<file path="config.mk">
export PLATFORM = ihp-sg13g2
export DESIGN_NAME = upg_load_sequencer
export DESIGN_NICKNAME = d
export VERILOG_FILES = /design/src/rtl/upg_load_sequencer.sv
export SDC_FILE = /design/constraint.sdc
export NUM_CORES = 1
export LEC_CHECK = 0
export BUFFER_PORTS_ARGS = -buffer_cell sg13g2_buf_4
export CAP_MARGIN = 20
export CORE_MARGIN = 24
export CORE_UTILIZATION = 55
export DETAILED_ROUTE_END_ITERATION = 12
export PLACE_DENSITY = 0.81
export SYNTH_ARGS = -nofsm -noshare
export SYNTH_HDL_FRONTEND = slang
export SYNTH_SLANG_ARGS = --single-unit
</file>
<file path="constraint.sdc">
create_clock -name iFpgaClk -period 2.3 [get_ports iFpgaClk]
set_clock_uncertainty 0.05 [all_clocks]
set_input_delay 0.23 -clock iFpgaClk [delete_from_list [all_inputs] [get_ports iFpgaClk]]
set_output_delay 0.23 -clock iFpgaClk [all_outputs]
set_load 0.05 [all_outputs]
</file>
<file path="src/rtl/upg_load_sequencer.sv">
// ============================================================================
// upg_load_sequencer: UART programming load sequencer (start debounce, CPU /
// UPG reset ownership, IMEM/DMEM write steering, load word counters)
// Revision: 1.0
// ============================================================================
`default_nettype none

module upg_load_sequencer #(
  parameter int DEBOUNCE_CYCLES = 16,
  parameter int TIMEOUT_CYCLES  = 50_000_000,
  parameter int RESET_STRETCH   = 8
) (
  input  logic        iFpgaClk,
  input  logic        iFpgaRst,
  input  logic        iStartReceiveCoe,
  input  logic        iUpgWen,
  input  logic [14:0] iUpgAdr,
  input  logic        iUpgDone,
  output logic        oUpgReset,
  output logic        oCpuReset,
  output logic        oImemWen,
  output logic        oDmemWen,
  output logic        oLoading,
  output logic        oError,
  output logic [15:0] oImemWords,
  output logic [15:0] oDmemWords
);

  localparam int DEB_W = (DEBOUNCE_CYCLES > 1) ? $clog2(DEBOUNCE_CYCLES) : 1;
  localparam int TO_W  = (TIMEOUT_CYCLES  > 1) ? $clog2(TIMEOUT_CYCLES)  : 1;
  localparam int STR_W = (RESET_STRETCH   > 1) ? $clog2(RESET_STRETCH)   : 1;

  localparam logic [DEB_W-1:0] DEB_LAST = DEB_W'(DEBOUNCE_CYCLES - 1);
  localparam logic [TO_W-1:0]  TO_LAST  = TO_W'(TIMEOUT_CYCLES - 1);
  localparam logic [STR_W-1:0] STR_LAST = STR_W'(RESET_STRETCH - 1);
  localparam logic [15:0]      WORDS_MAX = 16'hFFFF;

  typedef enum logic [2:0] {
    ST_RUN      = 3'd0,
    ST_DEBOUNCE = 3'd1,
    ST_LOAD     = 3'd2,
    ST_STRETCH  = 3'd3,
    ST_ERROR    = 3'd4
  } state_t;

  state_t             state_q, state_d;
  logic               start_meta_q, start_sync_q, start_sync_dly_q;
  logic [DEB_W-1:0]   deb_cnt_q, deb_cnt_d;
  logic [TO_W-1:0]    to_cnt_q, to_cnt_d;
  logic [STR_W-1:0]   str_cnt_q, str_cnt_d;
  logic [15:0]        imem_words_q, imem_words_d;
  logic [15:0]        dmem_words_q, dmem_words_d;
  logic               start_rise;
  logic               unused_adr;

  assign start_rise = start_sync_q & ~start_sync_dly_q;
  assign unused_adr = ^iUpgAdr[13:0];

  always_ff @(posedge iFpgaClk or posedge iFpgaRst) begin
    if (iFpgaRst) begin
      state_q          <= ST_STRETCH;
      start_meta_q     <= 1'b0;
      start_sync_q     <= 1'b0;
      start_sync_dly_q <= 1'b0;
      deb_cnt_q        <= '0;
      to_cnt_q         <= '0;
      str_cnt_q        <= STR_LAST;
      imem_words_q     <= '0;
      dmem_words_q     <= '0;
    end else begin
      state_q          <= state_d;
      start_meta_q     <= iStartReceiveCoe;
      start_sync_q     <= start_meta_q;
      start_sync_dly_q <= start_sync_q;
      deb_cnt_q        <= deb_cnt_d;
      to_cnt_q         <= to_cnt_d;
      str_cnt_q        <= str_cnt_d;
      imem_words_q     <= imem_words_d;
      dmem_words_q     <= dmem_words_d;
    end
  end

  always_comb begin
    state_d      = state_q;
    deb_cnt_d    = deb_cnt_q;
    to_cnt_d     = to_cnt_q;
    str_cnt_d    = str_cnt_q;
    imem_words_d = imem_words_q;
    dmem_words_d = dmem_words_q;
    oImemWen     = 1'b0;
    oDmemWen     = 1'b0;

    case (state_q)
      ST_RUN, ST_ERROR: begin
        if (start_rise) begin
          state_d   = ST_DEBOUNCE;
          deb_cnt_d = '0;
        end
      end
      ST_DEBOUNCE: begin
        // A release before the count completes always lands in RUN, even from ERROR.
        if (!start_sync_q) begin
          state_d = ST_RUN;
        end else if (deb_cnt_q == DEB_LAST) begin
          state_d      = ST_LOAD;
          to_cnt_d     = '0;
          imem_words_d = '0;
          dmem_words_d = '0;
        end else begin
          deb_cnt_d = deb_cnt_q + 1'b1;
        end
      end
      ST_LOAD: begin
        oImemWen = iUpgWen & ~iUpgAdr[14];
        oDmemWen = iUpgWen &  iUpgAdr[14];
        if (oImemWen && imem_words_q != WORDS_MAX) imem_words_d = imem_words_q + 16'd1;
        if (oDmemWen && dmem_words_q != WORDS_MAX) dmem_words_d = dmem_words_q + 16'd1;
        to_cnt_d = iUpgWen ? '0 : to_cnt_q + 1'b1;
        // Done wins over timeout; a write in the done cycle is still counted above.
        if (iUpgDone) begin
          state_d   = ST_STRETCH;
          str_cnt_d = STR_LAST;
        end else if (!iUpgWen && to_cnt_q == TO_LAST) begin
          state_d = ST_ERROR;
        end
      end
      ST_STRETCH: begin
        if (str_cnt_q == '0) state_d = ST_RUN;
        else                 str_cnt_d = str_cnt_q - 1'b1;
      end
      default: state_d = ST_RUN;
    endcase
  end

  always_comb begin
    oCpuReset = 1'b1;
    oUpgReset = 1'b1;
    oLoading  = 1'b0;
    oError    = 1'b0;
    case (state_q)
      ST_RUN, ST_DEBOUNCE: oCpuReset = 1'b0;
      ST_LOAD: begin
        oUpgReset = 1'b0;
        oLoading  = 1'b1;
      end
      ST_ERROR: oError = 1'b1;
      default: ;
    endcase
  end

  assign oImemWords = imem_words_q;
  assign oDmemWords = dmem_words_q;

endmodule

`default_nettype wire

</file>
<file path="ihp-sg13g2_excerpts/config.mk">
# Some lines of ihp-sg13g2/config.mk
# The design's config.mk overrides what is set with ?=.
export DONT_USE_CELLS += \
sg13g2_lgcp_1 \
sg13g2_sighold \
sg13g2_slgcp_1 \
sg13g2_dfrbp_2
export IO_PLACER_V ?= Metal2
export IO_PLACER_H ?= Metal3
export CORE_MARGIN ?= 17.5
export PLACE_DENSITY ?= 0.65
export MIN_ROUTING_LAYER    ?= Metal2
export MAX_ROUTING_LAYER    ?= Metal5
</file>
<file path="ihp-sg13g2_excerpts/tech.lef">
# Some lines of ihp-sg13g2/lef/sg13g2_tech.lef
LAYER Metal2
  TYPE ROUTING ;
  DIRECTION VERTICAL ;
  PITCH 0.48 ;
  WIDTH 0.20 ;
END Metal2
LAYER Metal3
  TYPE ROUTING ;
  DIRECTION HORIZONTAL ;
  PITCH 0.42 ;
  WIDTH 0.20 ;
END Metal3
LAYER Metal4
  TYPE ROUTING ;
  DIRECTION VERTICAL ;
  PITCH 0.48 ;
  WIDTH 0.20 ;
END Metal4
LAYER Metal5
  TYPE ROUTING ;
  DIRECTION HORIZONTAL ;
  PITCH 0.42 ;
  WIDTH 0.20 ;
END Metal5
# Some lines of ihp-sg13g2/lef/sg13g2_stdcell.lef
SITE CoreSite
  CLASS CORE ;
  SIZE 0.48 BY 3.78 ;
END CoreSite
</file>
<file path="ihp-sg13g2_excerpts/setRC.tcl">
# Some lines of ihp-sg13g2/setRC.tcl
# kohm/um and pF/um, for estimates until the routed wires are extracted.
set_layer_rc -layer Metal2 -resistance 2.53519E-03 -capacitance 1.69121E-04
set_layer_rc -layer Metal3 -resistance 1.54329E-03 -capacitance 1.82832E-04
set_layer_rc -layer Metal4 -resistance 6.31424E-04 -capacitance 1.66454E-04
set_layer_rc -layer Metal5 -resistance 6.84051E-04 -capacitance 8.57431E-05
set_wire_rc -signal -resistance 2.07259E-03 -capacitance 1.73072E-04
set_wire_rc -clock -resistance 2.48603E-03 -capacitance 1.44812E-04
</file>
<file path="ihp-sg13g2_excerpts/cells.lib">
/* Excerpt of the cell library that the flow read, with its values unchanged. Cells: for some kinds
   of gate, the type with the most total area after synthesis of the first run. Some cells of the
   worst setup path after layout of the first run are included. Delay tables are given for some arcs
   of that path, cut to the rows and columns near its slews and loads. The other tables are samples,
   cut to their first index points. Other cells, attributes and tables are omitted. */
/* ihp-sg13g2/lib/sg13g2_stdcell_typ_1p20V_25C.lib */
library (sg13g2_stdcell_typ_1p20V_25C) {
  delay_model : table_lookup;
  capacitive_load_unit (1,pf);
  leakage_power_unit : "1pW";
  time_unit : "1ns";
  voltage_unit : "1V";
  nom_temperature : 25;
  nom_voltage : 1.2;
  operating_conditions (sg13g2_stdcell_typ_1p20V_25C) {
    process : 1;
    temperature : 25;
    voltage : 1.2;
  }
  power_lut_template (POWER_7x7ds1) {
    variable_1 : input_transition_time;
    variable_2 : total_output_net_capacitance;
  }
  lu_table_template (TIMING_DELAY_7x7ds1) {
    variable_1 : input_net_transition;
    variable_2 : total_output_net_capacitance;
  }
  power_lut_template (passive_POWER_7x1ds1) {
    variable_1 : input_transition_time;
  }
  cell (sg13g2_buf_1) {
    area : 7.2576;
    pin (X) {
      direction : "output";
      function : "A";
      timing () {
        related_pin : "A";
        timing_sense : positive_unate;
        timing_type : combinational;
        cell_rise (TIMING_DELAY_7x7ds1) {
          index_1 ("0.0186, 0.0966, 0.174");
          index_2 ("0.0234, 0.039");
          values ( \
            "0.115315, 0.158891", \
            "0.149228, 0.192875", \
            "0.170779, 0.214343" \
          );
        }
      }
    }
    pin (A) {
      direction : "input";
      capacitance : 0.00226339;
    }
  }
  cell (sg13g2_buf_4) {
    area : 14.5152;
    pin (X) {
      direction : "output";
      function : "A";
      timing () {
        related_pin : "A";
        timing_sense : positive_unate;
        timing_type : combinational;
        cell_rise (TIMING_DELAY_7x7ds1) {
          index_1 ("0.0186, 0.0966, 0.174, 0.3294");
          index_2 ("0.001, 0.0936");
          values ( \
            "0.0708627, 0.146472", \
            "0.112562, 0.189354", \
            "0.142069, 0.221334", \
            "0.186016, 0.270647" \
          );
        }
      }
    }
    pin (A) {
      direction : "input";
      capacitance : 0.00370215;
    }
  }
  cell (sg13g2_dfrbpq_1) {
    area : 48.9888;
    cell_leakage_power : 510.516;
    pin (Q) {
      direction : "output";
      function : "IQ";
      timing () {
        related_pin : "CLK";
        timing_sense : non_unate;
        timing_type : rising_edge;
        cell_fall (TIMING_DELAY_7x7ds1) {
          index_1 ("0.0186, 0.0966, 0.174");
          index_2 ("0.0234, 0.039");
          values ( \
            "0.209118, 0.243731", \
            "0.246853, 0.281603", \
            "0.272107, 0.306819" \
          );
        }
      }
    }
    pin (CLK) {
      direction : "input";
      capacitance : 0.00276968;
      internal_power () {
        rise_power (passive_POWER_7x1ds1) {
          index_1 ("0.0186, 0.0966");
          values ( \
            "0.0110468, 0.0106605" \
          );
        }
      }
    }
    pin (D) {
      direction : "input";
      capacitance : 0.00141962;
    }
    pin (RESET_B) {
      direction : "input";
      capacitance : 0.00508666;
    }
    ff (IQ,IQN) {
      clear : "RESET_B'";
      clocked_on : "CLK";
      next_state : "D";
    }
  }
  cell (sg13g2_inv_2) {
    area : 7.2576;
    pin (Y) {
      direction : "output";
      function : "!(A)";
      timing () {
        related_pin : "A";
        timing_sense : negative_unate;
        timing_type : combinational;
        cell_rise (TIMING_DELAY_7x7ds1) {
          index_1 ("0.174, 0.3294, 0.6408");
          index_2 ("0.001, 0.0468");
          values ( \
            "0.0413265, 0.160105", \
            "0.0504743, 0.212087", \
            "0.0607632, 0.287058" \
          );
        }
      }
    }
    pin (A) {
      direction : "input";
      capacitance : 0.00567488;
    }
  }
  cell (sg13g2_nand3_1) {
    area : 9.072;
    cell_leakage_power : 87.1848;
    pin (Y) {
      direction : "output";
      function : "!(A*B*C)";
    }
    pin (A) {
      direction : "input";
      capacitance : 0.00287977;
    }
    pin (B) {
      direction : "input";
      capacitance : 0.00300949;
    }
    pin (C) {
      direction : "input";
      capacitance : 0.00297917;
    }
  }
  cell (sg13g2_nand4_1) {
    area : 10.8864;
    pin (Y) {
      direction : "output";
      function : "!(A*B*C*D)";
      timing () {
        related_pin : "D";
        timing_sense : negative_unate;
        timing_type : combinational;
        cell_fall (TIMING_DELAY_7x7ds1) {
          index_1 ("0.0186, 0.0966, 0.174");
          index_2 ("0.001, 0.0234, 0.039, 0.0648");
          values ( \
            "0.0829563, 0.26089, 0.383439, 0.585524", \
            "0.108794, 0.289985, 0.412895, 0.615797", \
            "0.1265, 0.313436, 0.436884, 0.639755" \
          );
        }
      }
    }
    pin (A) {
      direction : "input";
      capacitance : 0.00287103;
    }
    pin (B) {
      direction : "input";
      capacitance : 0.00301034;
    }
    pin (C) {
      direction : "input";
      capacitance : 0.00302907;
    }
    pin (D) {
      direction : "input";
      capacitance : 0.00299934;
    }
  }
  cell (sg13g2_nor2_1) {
    area : 7.2576;
    pin (Y) {
      direction : "output";
      function : "!(A+B)";
      timing () {
        related_pin : "A";
        timing_sense : negative_unate;
        timing_type : combinational;
        cell_rise (TIMING_DELAY_7x7ds1) {
          index_1 ("0.0186, 0.0966, 0.174");
          index_2 ("0.001, 0.0234");
          values ( \
            "0.0419479, 0.172917", \
            "0.0656106, 0.20404", \
            "0.078468, 0.231196" \
          );
        }
      }
    }
    pin (A) {
      direction : "input";
      capacitance : 0.00304068;
    }
    pin (B) {
      direction : "input";
      capacitance : 0.00291906;
    }
  }
  cell (sg13g2_o21ai_1) {
    area : 9.072;
    cell_leakage_power : 126.64;
    pin (Y) {
      direction : "output";
      function : "!((A1+A2)*B1)";
      internal_power () {
        related_pin : "B1";
        rise_power (POWER_7x7ds1) {
          index_1 ("0.0186, 0.0966, 0.174");
          index_2 ("0.001, 0.0234, 0.039");
          values ( \
            "0.00172614, 0.00224959, 0.00224182", \
            "0.00156982, 0.00200902, 0.00204874", \
            "0.00172095, 0.00186158, 0.00200056" \
          );
        }
      }
    }
    pin (A1) {
      direction : "input";
      capacitance : 0.00337155;
    }
    pin (A2) {
      direction : "input";
      capacitance : 0.0033406;
    }
    pin (B1) {
      direction : "input";
      capacitance : 0.00320963;
    }
  }
}
</file>
[Cells and area after synthesis of the first run, for the excerpt's cell types]
Instances and area
  dfrbpq_1: count 71, area of all instances 3478.2 µm²
  o21ai_1: count 65, area of all instances 589.7 µm²
  nand3_1: count 38, area of all instances 344.7 µm²
  nand4_1: count 25, area of all instances 272.2 µm²
  nor2_1: count 21, area of all instances 152.4 µm²
  buf_1: count 15, area of all instances 108.9 µm²
  buf_4: count 7, area of all instances 101.6 µm²
  inv_2: count 1, area of all instances 7.3 µm²
  other types (27): count 234, area of all instances 2350.7 µm²
  all cells: count 477, area of all instances 7405.7 µm²

[Cell delays on the worst setup path of the routed design of the first run]
Extracted parasitics: loads include the wires, and delays are computed at the effective capacitance, not at the whole load.
Launch
  path type: reg-to-output
  launch clock arrival: 0.3283 ns
Arc by arc
  dfrbpq_1: timing arc CLK->Q, transitions rise->fall, wire delay to the input 0.0000 ns, input slew 0.0328 ns, fanout 6, output load 0.0237 pF, arc delay 0.2166 ns, arrival at the output 0.5448 ns
  nor2_1: timing arc A->Y, transitions fall->rise, wire delay to the input 0.0002 ns, input slew 0.0786 ns, fanout 3, output load 0.0137 pF, arc delay 0.1376 ns, arrival at the output 0.6826 ns
  nand4_1: timing arc D->Y, transitions rise->fall, wire delay to the input 0.0002 ns, input slew 0.1328 ns, fanout 6, output load 0.0371 pF, arc delay 0.4089 ns, arrival at the output 1.0917 ns
  inv_2: timing arc A->Y, transitions fall->rise, wire delay to the input 0.0004 ns, input slew 0.4240 ns, fanout 6, output load 0.0309 pF, arc delay 0.1716 ns, arrival at the output 1.2637 ns
  buf_1: timing arc A->X, transitions rise->rise, wire delay to the input 0.0005 ns, input slew 0.1514 ns, fanout 8, output load 0.0374 pF, arc delay 0.2033 ns, arrival at the output 1.4676 ns
  buf_4: timing arc A->X, transitions rise->rise, wire delay to the input 0.0005 ns, input slew 0.1581 ns, fanout 1, output load 0.0538 pF, arc delay 0.1804 ns, arrival at the output 1.6485 ns
At the end point
  arrival: 1.6492 ns
  data required time: 2.0200 ns
  path slack: 0.3708 ns

==> impl_metrics.ini, run 1 <==
[run_status]
status = finished with violations
violations = max-fanout violations

[clocking]
htreeDepth = 4
cts_max_path_buffers = 2
post-cts-setup-buffers = 0
cts-root-buf = buf_4
clkLatencyLatePin_ns = 0.33
cts_tree = built
clk_pin_slew_ns = 0.03
cts_buffers = 17
cts_sinks = 71

[route]
wire_per_inst_microns = 24.31
dr.pass1.iters = 4
via_per_inst = 6.781
vias = 3709
postRouteAntennaNets = 0
route.detailed.drc = 0
finalWirelength_microns = 13300
drtIter0Drc = 315

[final_layout]
stdcell_count = 547
diodes = 0
layout-drive-gt1-share_pct = 12.43
area_growth_pct = 12.54
nets = 560
n_fill_cell = 650

[global_routing]
grt_usage_pct = 6.922
grt_max_degree = 17
grt_pass1_wl_microns = 21680
antenna_found_initial = 0
grt_pass1_vias = 3553
grt-ovfl-total = 0

[pwr]
power_switching_w = 0.0008525
switching_share_pct = 24.41
p_int_w = 0.002639
clock_power_share_pct = 24.7
powerDensity_nw_per_um2 = 419.0
seq_power_share_pct = 57.3
p_leak_nw = 351.7
p_comb_share_pct = 18.0
vdd_ir_drop_max_mv = 8.607

[synth]
synth_top_area_cell = dfrbpq_1
synth.area.top_cells = dfrbpq_1 47%, o21ai_1 8.0%, nand3_1 4.7%, nand4_1 3.7%, nand2_1 3.2%
synth_cell_types = 35
synth_cells = 477
yosysSeqAreaShare_pct = 46.97
synth.net_count = 497
syn_area_sq_um = 7406
synth_ff_type = dfrbpq_1
syn_avg_cell_area_sq_um = 15.53
synth.top_cell.area_share_pct = 46.97
synth-seq-cells = 71
ys_warn_count = 1

[setup_path]
r2r_setup_slack_ns = 0.62
rr_worst_depth = 7
end_kind = output port
path_class = flip-flop to output port
startpoint_type = flip-flop
required_ns = 2.02
worstPathArrival_ns = 1.65
critPathMaxFanout = 8

[timing]
whs_ns = 0.08746
finalMaxSlewViolations = 0
setup_tns_ns = 0
tightest_slew_ns = 0.4240
max_freq_mhz = 518.3
period_share_pct = 83.88
rsz0062_at_grt = false
setup_viol = 0
fin_crit_ns = 1.929
relSlewSlack_pct = 83.09
hold_viol_final = 0
drv_fanout = 1

[worst_hold_path]
hold_path_class = input port to flip-flop
whs_path_depth = 3

[die]
die-height_microns = 164.0
fp.dieArea_sq_um = 26910
start_util_pct = 56.46
row_count = 30
pin_count = 58
tapCellCount = 0
coreArea_sq_um = 13120
fp.dieW_microns = 164.0

[placed_design]
post-dp-hpwl_microns = 10110
placed_cells = 520
gp_congestion = 0.4883
port_buffers = 43

[run]
cap_violations = 0
## layer usage
metal	track usage (%)	routed length [microns]	up-vias
Metal4	0.1189	685	0
Metal2	18.42	7022	1710
Metal1	-	-	1880
Metal5	0	0	-
Metal3	10.13	5593	119
## synthesized netlist by cell type, types with 6 or more instances
library cell  number
a21o_1            17
a21oi_1           19
a22oi_1           19
and2_1            14
and4_1             8
buf_1             15
buf_2             11
buf_4              7
dfrbpq_1          71
inv_1             36
nand2_1           33
nand2b_1           6
nand3_1           38
nand3b_1           6
nand4_1           25
nor2_1            21
nor3_1            16
o21ai_1           65
or3_1              6
## final timing paths
kind,from,endpoint
max,state_q[2],oDmemWen
min,iUpgDone,str_cnt_q[2]
max reg2reg,state_q[2],oDmemWords[9]
min reg2reg,start_meta_q,start_sync_q
max in group asynchronous,iFpgaRst,str_cnt_q[1]
min in group asynchronous,iFpgaRst,oImemWords[13]
## what timing repair did
item                      in CTS  in global routing
hold buffers                   1                  0
hold endpoints to repair       1                  0
resized for setup              0                  0
## cell families (layout without fill, tap and decap cells)
group                  after synthesis  count (layout)  synth area share (%)
AND/OR/NAND/NOR                    200             200                 26.17
AO/OA/AOI/OAI                      120             120                 15.99
buffers and inverters               76             146                 8.673
flip-flops                          71              71                 46.97
XOR/XNOR                             5               5                0.9800
multiplexers                         5               5                 1.225
## power by group through the flow
stage | Combinational (W) | Clock, W | Sequential (W)
final | 0.000628 | 0.000862 | 0.00200
after global placement | 0.000606 | 0 | 0.00201
after global routing | 0.000689 | 0.000940 | 0.00202
after CTS | 0.000631 | 0.000885 | 0.00200
after floorplan | 0.000388 | 0 | 0.00209
after detailed placement | 0.000624 | 0 | 0.00202
## metrics by stage
stage	worst slack (ns)	total power, W	util [%]	instance area (sq um)
after floorplan	0.5744	0.002480	-	7406
after global placement	0.7069	0.002612	60.06	7878
after detailed placement	0.6771	0.002642	60.06	7878
after CTS	0.3824	0.003516	63.54	8335
after global routing	0.2180	0.003649	63.54	8335
final	0.3708	0.003492	63.54	8335
## flip-flops by register name (all words and copies together), names as in the netlist
register          flops
deb_cnt_q             4
oDmemWords           16
start_meta_q          1
to_cnt_q             26
str_cnt_q             3
start_sync_q          1
start_sync_dly_q      1
state_q               3
oImemWords           16
## cells in the final DEF (no fill, tap or decap)
master,instances
buf_4,44
nor3_2,2
inv_2,1
nand2_2,1
nand4_1,25
nor4_1,5
xnor2_1,2
xor2_1,3
a21o_1,17
and4_2,1
and3_1,5
or2_1,4
inv_1,45
o21ai_1,65
nor4_2,1
nor2_1,21
and2_1,14
nand2b_1,6
mux2_1,5
nor3_1,16
nand3_1,38
or4_1,4
dlygate4sd3_1,1
inv_4,1
a21oi_1,19
a22oi_1,19
and4_1,8
dfrbpq_1,71
buf_8,16
buf_1,38
or3_1,6
nor2b_1,3
nand2_1,33
and3_2,1
nand3b_1,6
## critical path, stage by stage, from the launching register on
cell and delay (ns):
dfrbpq_1 0.22, nor2_1 0.14, nand4_1 0.41, inv_2 0.17, buf_1 0.20, buf_4 0.18
## area by class of cell
cell class | count | area [sq um] | area share, %
Sequential cell | 71 | 3478 | 41.73
Multi-Input combinational cell | 330 | 3286 | 39.42
Timing Repair Buffer | 82 | 916.3 | 10.99
Clock buffer | 17 | 391.9 | 4.702
Inverter | 38 | 214.1 | 2.569
Clock inverter | 9 | 48.99 | 0.5877
Power figures use the tool's default switching activity.
==> inputs of run 2 (changes only) <==
--- a/config.mk
+++ b/config.mk
@@ -8,9 +8,9 @@
 export BUFFER_PORTS_ARGS = -buffer_cell sg13g2_buf_4
 export CAP_MARGIN = 20
 export CORE_MARGIN = 24
-export CORE_UTILIZATION = 55
+export CORE_UTILIZATION = 53
 export DETAILED_ROUTE_END_ITERATION = 12
-export PLACE_DENSITY = 0.81
+export PLACE_DENSITY = 0.82
 export SYNTH_ARGS = -nofsm -noshare
 export SYNTH_HDL_FRONTEND = slang
 export SYNTH_SLANG_ARGS = --single-unit
==> constraint.sdc (replaced) <==
create_clock -name iFpgaClk -period 1.56 [get_ports iFpgaClk]
set_clock_uncertainty 0.05 [all_clocks]
set_input_delay 0.156 -clock iFpgaClk [delete_from_list [all_inputs] [get_ports iFpgaClk]]
set_output_delay 0.156 -clock iFpgaClk [all_outputs]
set_load 0.05 [all_outputs]
==> run 2 against run 1 <==
- largest power group unchanged
- the flow still finishes with violations (max-fanout violations)
- utilization decreased by 0.32 points
- critical path depth unchanged
- wire length increased by 6.7%
==> impl_metrics.ini, run 2 (synthesis gave the netlist of run 1 again) <==
[timing]
relSlewSlack_pct = 88.66
finalMaxSlewViolations = 0
setup_tns_ns = 0
rsz0062_at_grt = true
fin_crit_ns = 1.448
period_share_pct = 92.82
hold_viol_final = 0
setup_viol = 0
drv_fanout = 1
max_freq_mhz = 690.6
tightest_slew_ns = 0.2845

[setup_path]
path_class = flip-flop to output port
startpoint_type = flip-flop
end_kind = output port
r2r_setup_slack_ns = 0.13
required_ns = 1.35
critPathTopFamily = simple AND/OR/NAND/NOR gates
worstPathArrival_ns = 1.24
slowest_stage = or4_1
path_cells = or2_1 -> or4_1 -> inv_4 -> buf_2 -> buf_8
cpPeakStageDelay_ns = 0.25
critPathMaxFanout = 6
path_buf_inv = 3

[final_layout]
largest_reg_flops = 26
nets = 573
final_common_cell = dfrbpq_1
diodes = 0
final_cell_mix = 71 x dfrbpq_1, 65 x o21ai_1, 45 x buf_1
final_cell_area_sq_um = 8466
area_growth_pct = 14.31
top_register = to_cnt_q
layout-drive-gt1-share_pct = 13.39

[pwr]
vdd_ir_drop_max_mv = 8.336
powerDensity_nw_per_um2 = 615.0
p_leak_nw = 361.2

[clocking]
cts_buffers = 17
cts_max_path_buffers = 2
cts_tree = built
clk_pin_slew_ns = 0.03
cts_sinks = 71
htreeDepth = 4
cts-root-buf = buf_4
clkLatencyLatePin_ns = 0.33

[route]
finalWirelength_microns = 14190
vias = 3818
dr.pass1.iters = 5
via_per_inst = 6.818
route.detailed.drc = 0
drtIter0Drc = 285
wire_per_inst_microns = 25.34
postRouteAntennaNets = 0

[placed_design]
post-dp-hpwl_microns = 10700
port_buffers = 43
placed_area_sq_um = 7971
gp_congestion = 0.5262

[die]
start_util_pct = 55.31
coreArea_sq_um = 13390
fp.dieArea_sq_um = 27630
tapCellCount = 0
row_count = 30
die-height_microns = 166.2
pin_count = 58
fp.dieW_microns = 166.2

[global_routing]
top_usage_layer = Metal2
use_metal4_pct = 0
use_metal3_pct = 10.29
grt-ovfl-total = 0
grt_pass1_wl_microns = 23100
grt_use_metal2_pct = 18.64
antenna_found_initial = 0
grt_max_degree = 17
grt_usage_pct = 6.997
grt_pass1_vias = 3584

[run_status]
violations = max-fanout violations
status = finished with violations

[worst_hold_path]
hold_path_class = input port to flip-flop

[run]
cap_violations = 0
==> run 2: cell count changes in the layout (fill, tap and decap cells not counted) <==
| cell | previous run | this run |
|---|---|---|
| buf_8 | 16 | 17 |
| buf_1 | 38 | 45 |
| buf_2 | 0 | 4 |
| inv_1 | 45 | 43 |
| dlygate4sd3_1 | 1 | 2 |
| inv_2 | 1 | 3 |
==> run 2: cell type report <==
type | instances | area, sq um
fillers | 665 | 4924
repair buffers | 95 | 1043
flip-flops and latches | 71 | 3478
inverters | 38 | 217.7
clock inverters | 9 | 48.99
multi-input cells | 330 | 3286
clock buffers | 17 | 391.9
==> run 2: metrics by stage <==
step	setup slack (ns)	hold WS [ns]	total power [W]	instances	util, %
finish	0.1120	0.02121	0.005207	560	63.22
CTS	0.0001366	0.004113	0.005231	560	63.20
floorplan	0.07699	0.1336	0.003652	477	-
global placement	0.2023	0.1362	0.003872	531	59.53
detailed placement	0.1596	0.1396	0.003925	531	59.53
global route	-0.01785	0.003149	0.005410	560	63.22
==> run 2: worst paths after layout <==
kind                            cells after the start        endpoint          start
min in group asynchronous                           3  oImemWords[10]       iFpgaRst
max in group asynchronous                           5    to_cnt_q[12]       iFpgaRst
worst max register to register                      6   oImemWords[9]  oImemWords[2]
worst max-delay path                                5        oImemWen     state_q[2]
worst min-delay path                                3    str_cnt_q[2]       iUpgDone
worst min register to register                      0    start_sync_q   start_meta_q
==> run 2: layer usage <==
layer,share of wire [%],wire length (microns)
Metal5,0.16,22
Metal4,4.6,657
Metal3,42,5901
Metal2,54,7610
==> run 2: power by group <==
part           switching (W)  total (W)  internal, W
Combinational       0.000629   0.000971     0.000342
Sequential          0.000170    0.00295      0.00278
Clock               0.000496    0.00129     0.000789
Total                0.00130    0.00521      0.00391
==> run 2: repair_timing <==
item / 4_1_cts / 5_1_grt
endpoints found under the hold margin: 3 / 0
pin swaps: 1 / 2
setup buffers: 1 / 0
resized for setup: 2 / 2
setup endpoints to repair: 1 / 3
hold buffers: 2 / 0
==> run 2: tightest hold or removal path: cells and delay by family <==
family	cells	cell delay [ns]
AOI/OAI and AO/OA	1	0.06
and+or+nand+nor	1	0.08
buffers and inverters	1	0.07
==> inputs of run 3 (changes only) <==
--- a/config.mk
+++ b/config.mk
@@ -8,9 +8,9 @@
 export BUFFER_PORTS_ARGS = -buffer_cell sg13g2_buf_4
 export CAP_MARGIN = 20
 export CORE_MARGIN = 24
-export CORE_UTILIZATION = 53
+export CORE_UTILIZATION = 55
 export DETAILED_ROUTE_END_ITERATION = 12
-export PLACE_DENSITY = 0.82
+export PLACE_DENSITY = 0.81
 export SYNTH_ARGS = -nofsm -noshare
 export SYNTH_HDL_FRONTEND = slang
 export SYNTH_SLANG_ARGS = --single-unit
==> constraint.sdc (replaced) <==
create_clock -name iFpgaClk -period 1.6 [get_ports iFpgaClk]
set_clock_uncertainty 0.05 [all_clocks]
set_input_delay 0.16 -clock iFpgaClk [delete_from_list [all_inputs] [get_ports iFpgaClk]]
set_output_delay 0.16 -clock iFpgaClk [all_outputs]
set_load 0.05 [all_outputs]
==> run 3 against run 2 <==
- the flow still finishes with violations (max-fanout violations)
- non-clock buffer count rose by 4
- wire length is 0.30% higher
- register-to-register slack better by 0.02 ns
- die area is 2.6% lower
- highest routed layer unchanged
- power is 2.3% lower
- sequential share of layout area is 0.14 points lower
==> impl_metrics.ini, run 3 (synthesis gave the netlist of run 1 again) <==
[run_status]
status = finished with violations
violations = max-fanout violations

[clocking]
cts-root-buf = buf_4
clkLatencyLatePin_ns = 0.34
htreeDepth = 4
cts_max_path_buffers = 2
cts_buffers = 17
clk_pin_slew_ns = 0.03
cts_sinks = 71
cts_tree = built

[setup_path]
r2r_setup_slack_ns = 0.15
critPathMaxFanout = 5
path_class = flip-flop to output port
startpoint_type = flip-flop
r2r-start = oImemWords[2]
end_kind = output port
worstPathArrival_ns = 1.32
timing.rr.end = oImemWords[2]
required_ns = 1.39
crit_path_end = oDmemWen
rr_worst_depth = 6
crit_start = state_q[1]

[final_layout]
final_common_cell = dfrbpq_1
area_growth_pct = 14.75
final_cell_mix = 70 x dfrbpq_1, 65 x o21ai_1, 44 x inv_1, 44 x buf_4, 43 x buf_1
diodes = 0
top_register = to_cnt_q
layout-drive-gt1-share_pct = 14.72
nets = 577
largest_reg_flops = 26
postLayoutCoreUtil_pct = 64.79
final_cell_area_sq_um = 8499

[route]
dr.max_layer_used = Metal5
wire_per_inst_microns = 25.24
route.detailed.drc = 0
metal2_length_microns = 7482
metal4WireLength_microns = 691
dr_wl_metal3_microns = 6038
drtIter0Drc = 249
via_per_inst = 6.757
vias = 3811
dr.pass1.iters = 4
postRouteAntennaNets = 0
finalWirelength_microns = 14230

[die]
pin_count = 58
coreArea_sq_um = 13120
die-height_microns = 164.0
fp.dieW_microns = 164.0
start_util_pct = 56.46
tapCellCount = 0
row_count = 30
fp.dieArea_sq_um = 26910

[timing]
tightest_slew_ns = 0.3559
relSlewSlack_pct = 85.80
max_freq_mhz = 654.7
period_share_pct = 95.46
fin_crit_ns = 1.527
hold_viol_final = 0
drv_fanout = 1
finalMaxSlewViolations = 0
setup_viol = 0

[run]
cap_violations = 0

[pwr]
p_leak_nw = 341.6
vdd_ir_drop_max_mv = 10.40
powerDensity_nw_per_um2 = 598.3

[global_routing]
antenna_found_initial = 0
grt_pass1_vias = 3705
grt_usage_pct = 7.365
grt_pass1_wl_microns = 23030
grt_max_degree = 17
grt-ovfl-total = 0

[placed_design]
gp_congestion = 0.4901
port_buffers = 43
placed_area_sq_um = 7991
post-dp-hpwl_microns = 10730

[worst_hold_path]
hold_path_class = input port to asynchronous set/reset pin
run 3: cell types whose count changed in the layout (fill, tap and decap cells not counted):
cell / change
buf_8: -1
nor2_2: +1
buf_2: +7
nand2_2: +1
dfrbpq_2: +1
dfrbpq_1: -1
inv_2: -1
nor2_1: -1
buf_1: -2
inv_1: +1
nand2_1: -1
run 3: power breakdown:
part	switching (W)	internal, W
clock network	0.000501	0.000770
registers	0.000155	0.00271
logic	0.000614	0.000335
total	0.00127	0.00381
run 3: cell type report:
type,count,area (sq um)
Fill cell,648,4619
Sequential cell,71,3480
Multi-Input combinational cell,330,3293
Timing Repair Buffer,99,1069
Clock buffer,17,391.9
Inverter,38,215.9
Clock inverter,9,48.99
run 3: how the worst min path moves through the flow:
stage	start	to	slack (ns)	depth (start not counted)
after floorplan	start_meta_q	start_sync_q	0.13	0
after global placement	start_meta_q	start_sync_q	0.14	0
after detailed placement	start_meta_q	start_sync_q	0.14	0
after CTS	iFpgaRst	oImemWords[12]	0.03	2
after global routing	iFpgaRst	oImemWords[2]	0.02	2
final	iFpgaRst	oImemWords[12]	0.05	2
run 3: routing by layer:
metal | GRT usage (%) | up-vias
Metal1 | - | 1911
Metal5 | 0 | -
Metal3 | 11.13 | 139
Metal4 | 0.1869 | 3
Metal2 | 19.08 | 1758
run 3: worst max-delay path, cell delays in order (launching register included):
cell	delay, ns
dfrbpq_1	0.22
nor2_2	0.12
nand4_1	0.11
buf_2	0.11
inv_2	0.06
buf_2	0.11
buf_2	0.11
buf_4	0.14
run 3: repair_timing:
action                                 CTS  global route
gates resized for setup                  2             6
endpoints found under the hold margin    2             0
hold buffers                             2             0
pin swaps                                2             1
setup endpoints to repair                3             4
setup buffers                            2             0
run 3: metrics by stage:
stage | total power (W) | std cells | setup WS [ns] | setup TNS [ns] | hold WS [ns]
after floorplan | 0.003560 | 477 | 0.1170 | 0 | 0.1336
after detailed placement | 0.003818 | 534 | 0.1889 | 0 | 0.1402
after CTS | 0.005101 | 564 | -0.04367 | -0.04367 | 0.03143
final | 0.005085 | 564 | 0.07257 | 0 | 0.04721
after global routing | 0.005297 | 564 | -0.02189 | -0.02189 | 0.01801
after global placement | 0.003778 | 534 | 0.2185 | 0 | 0.1358
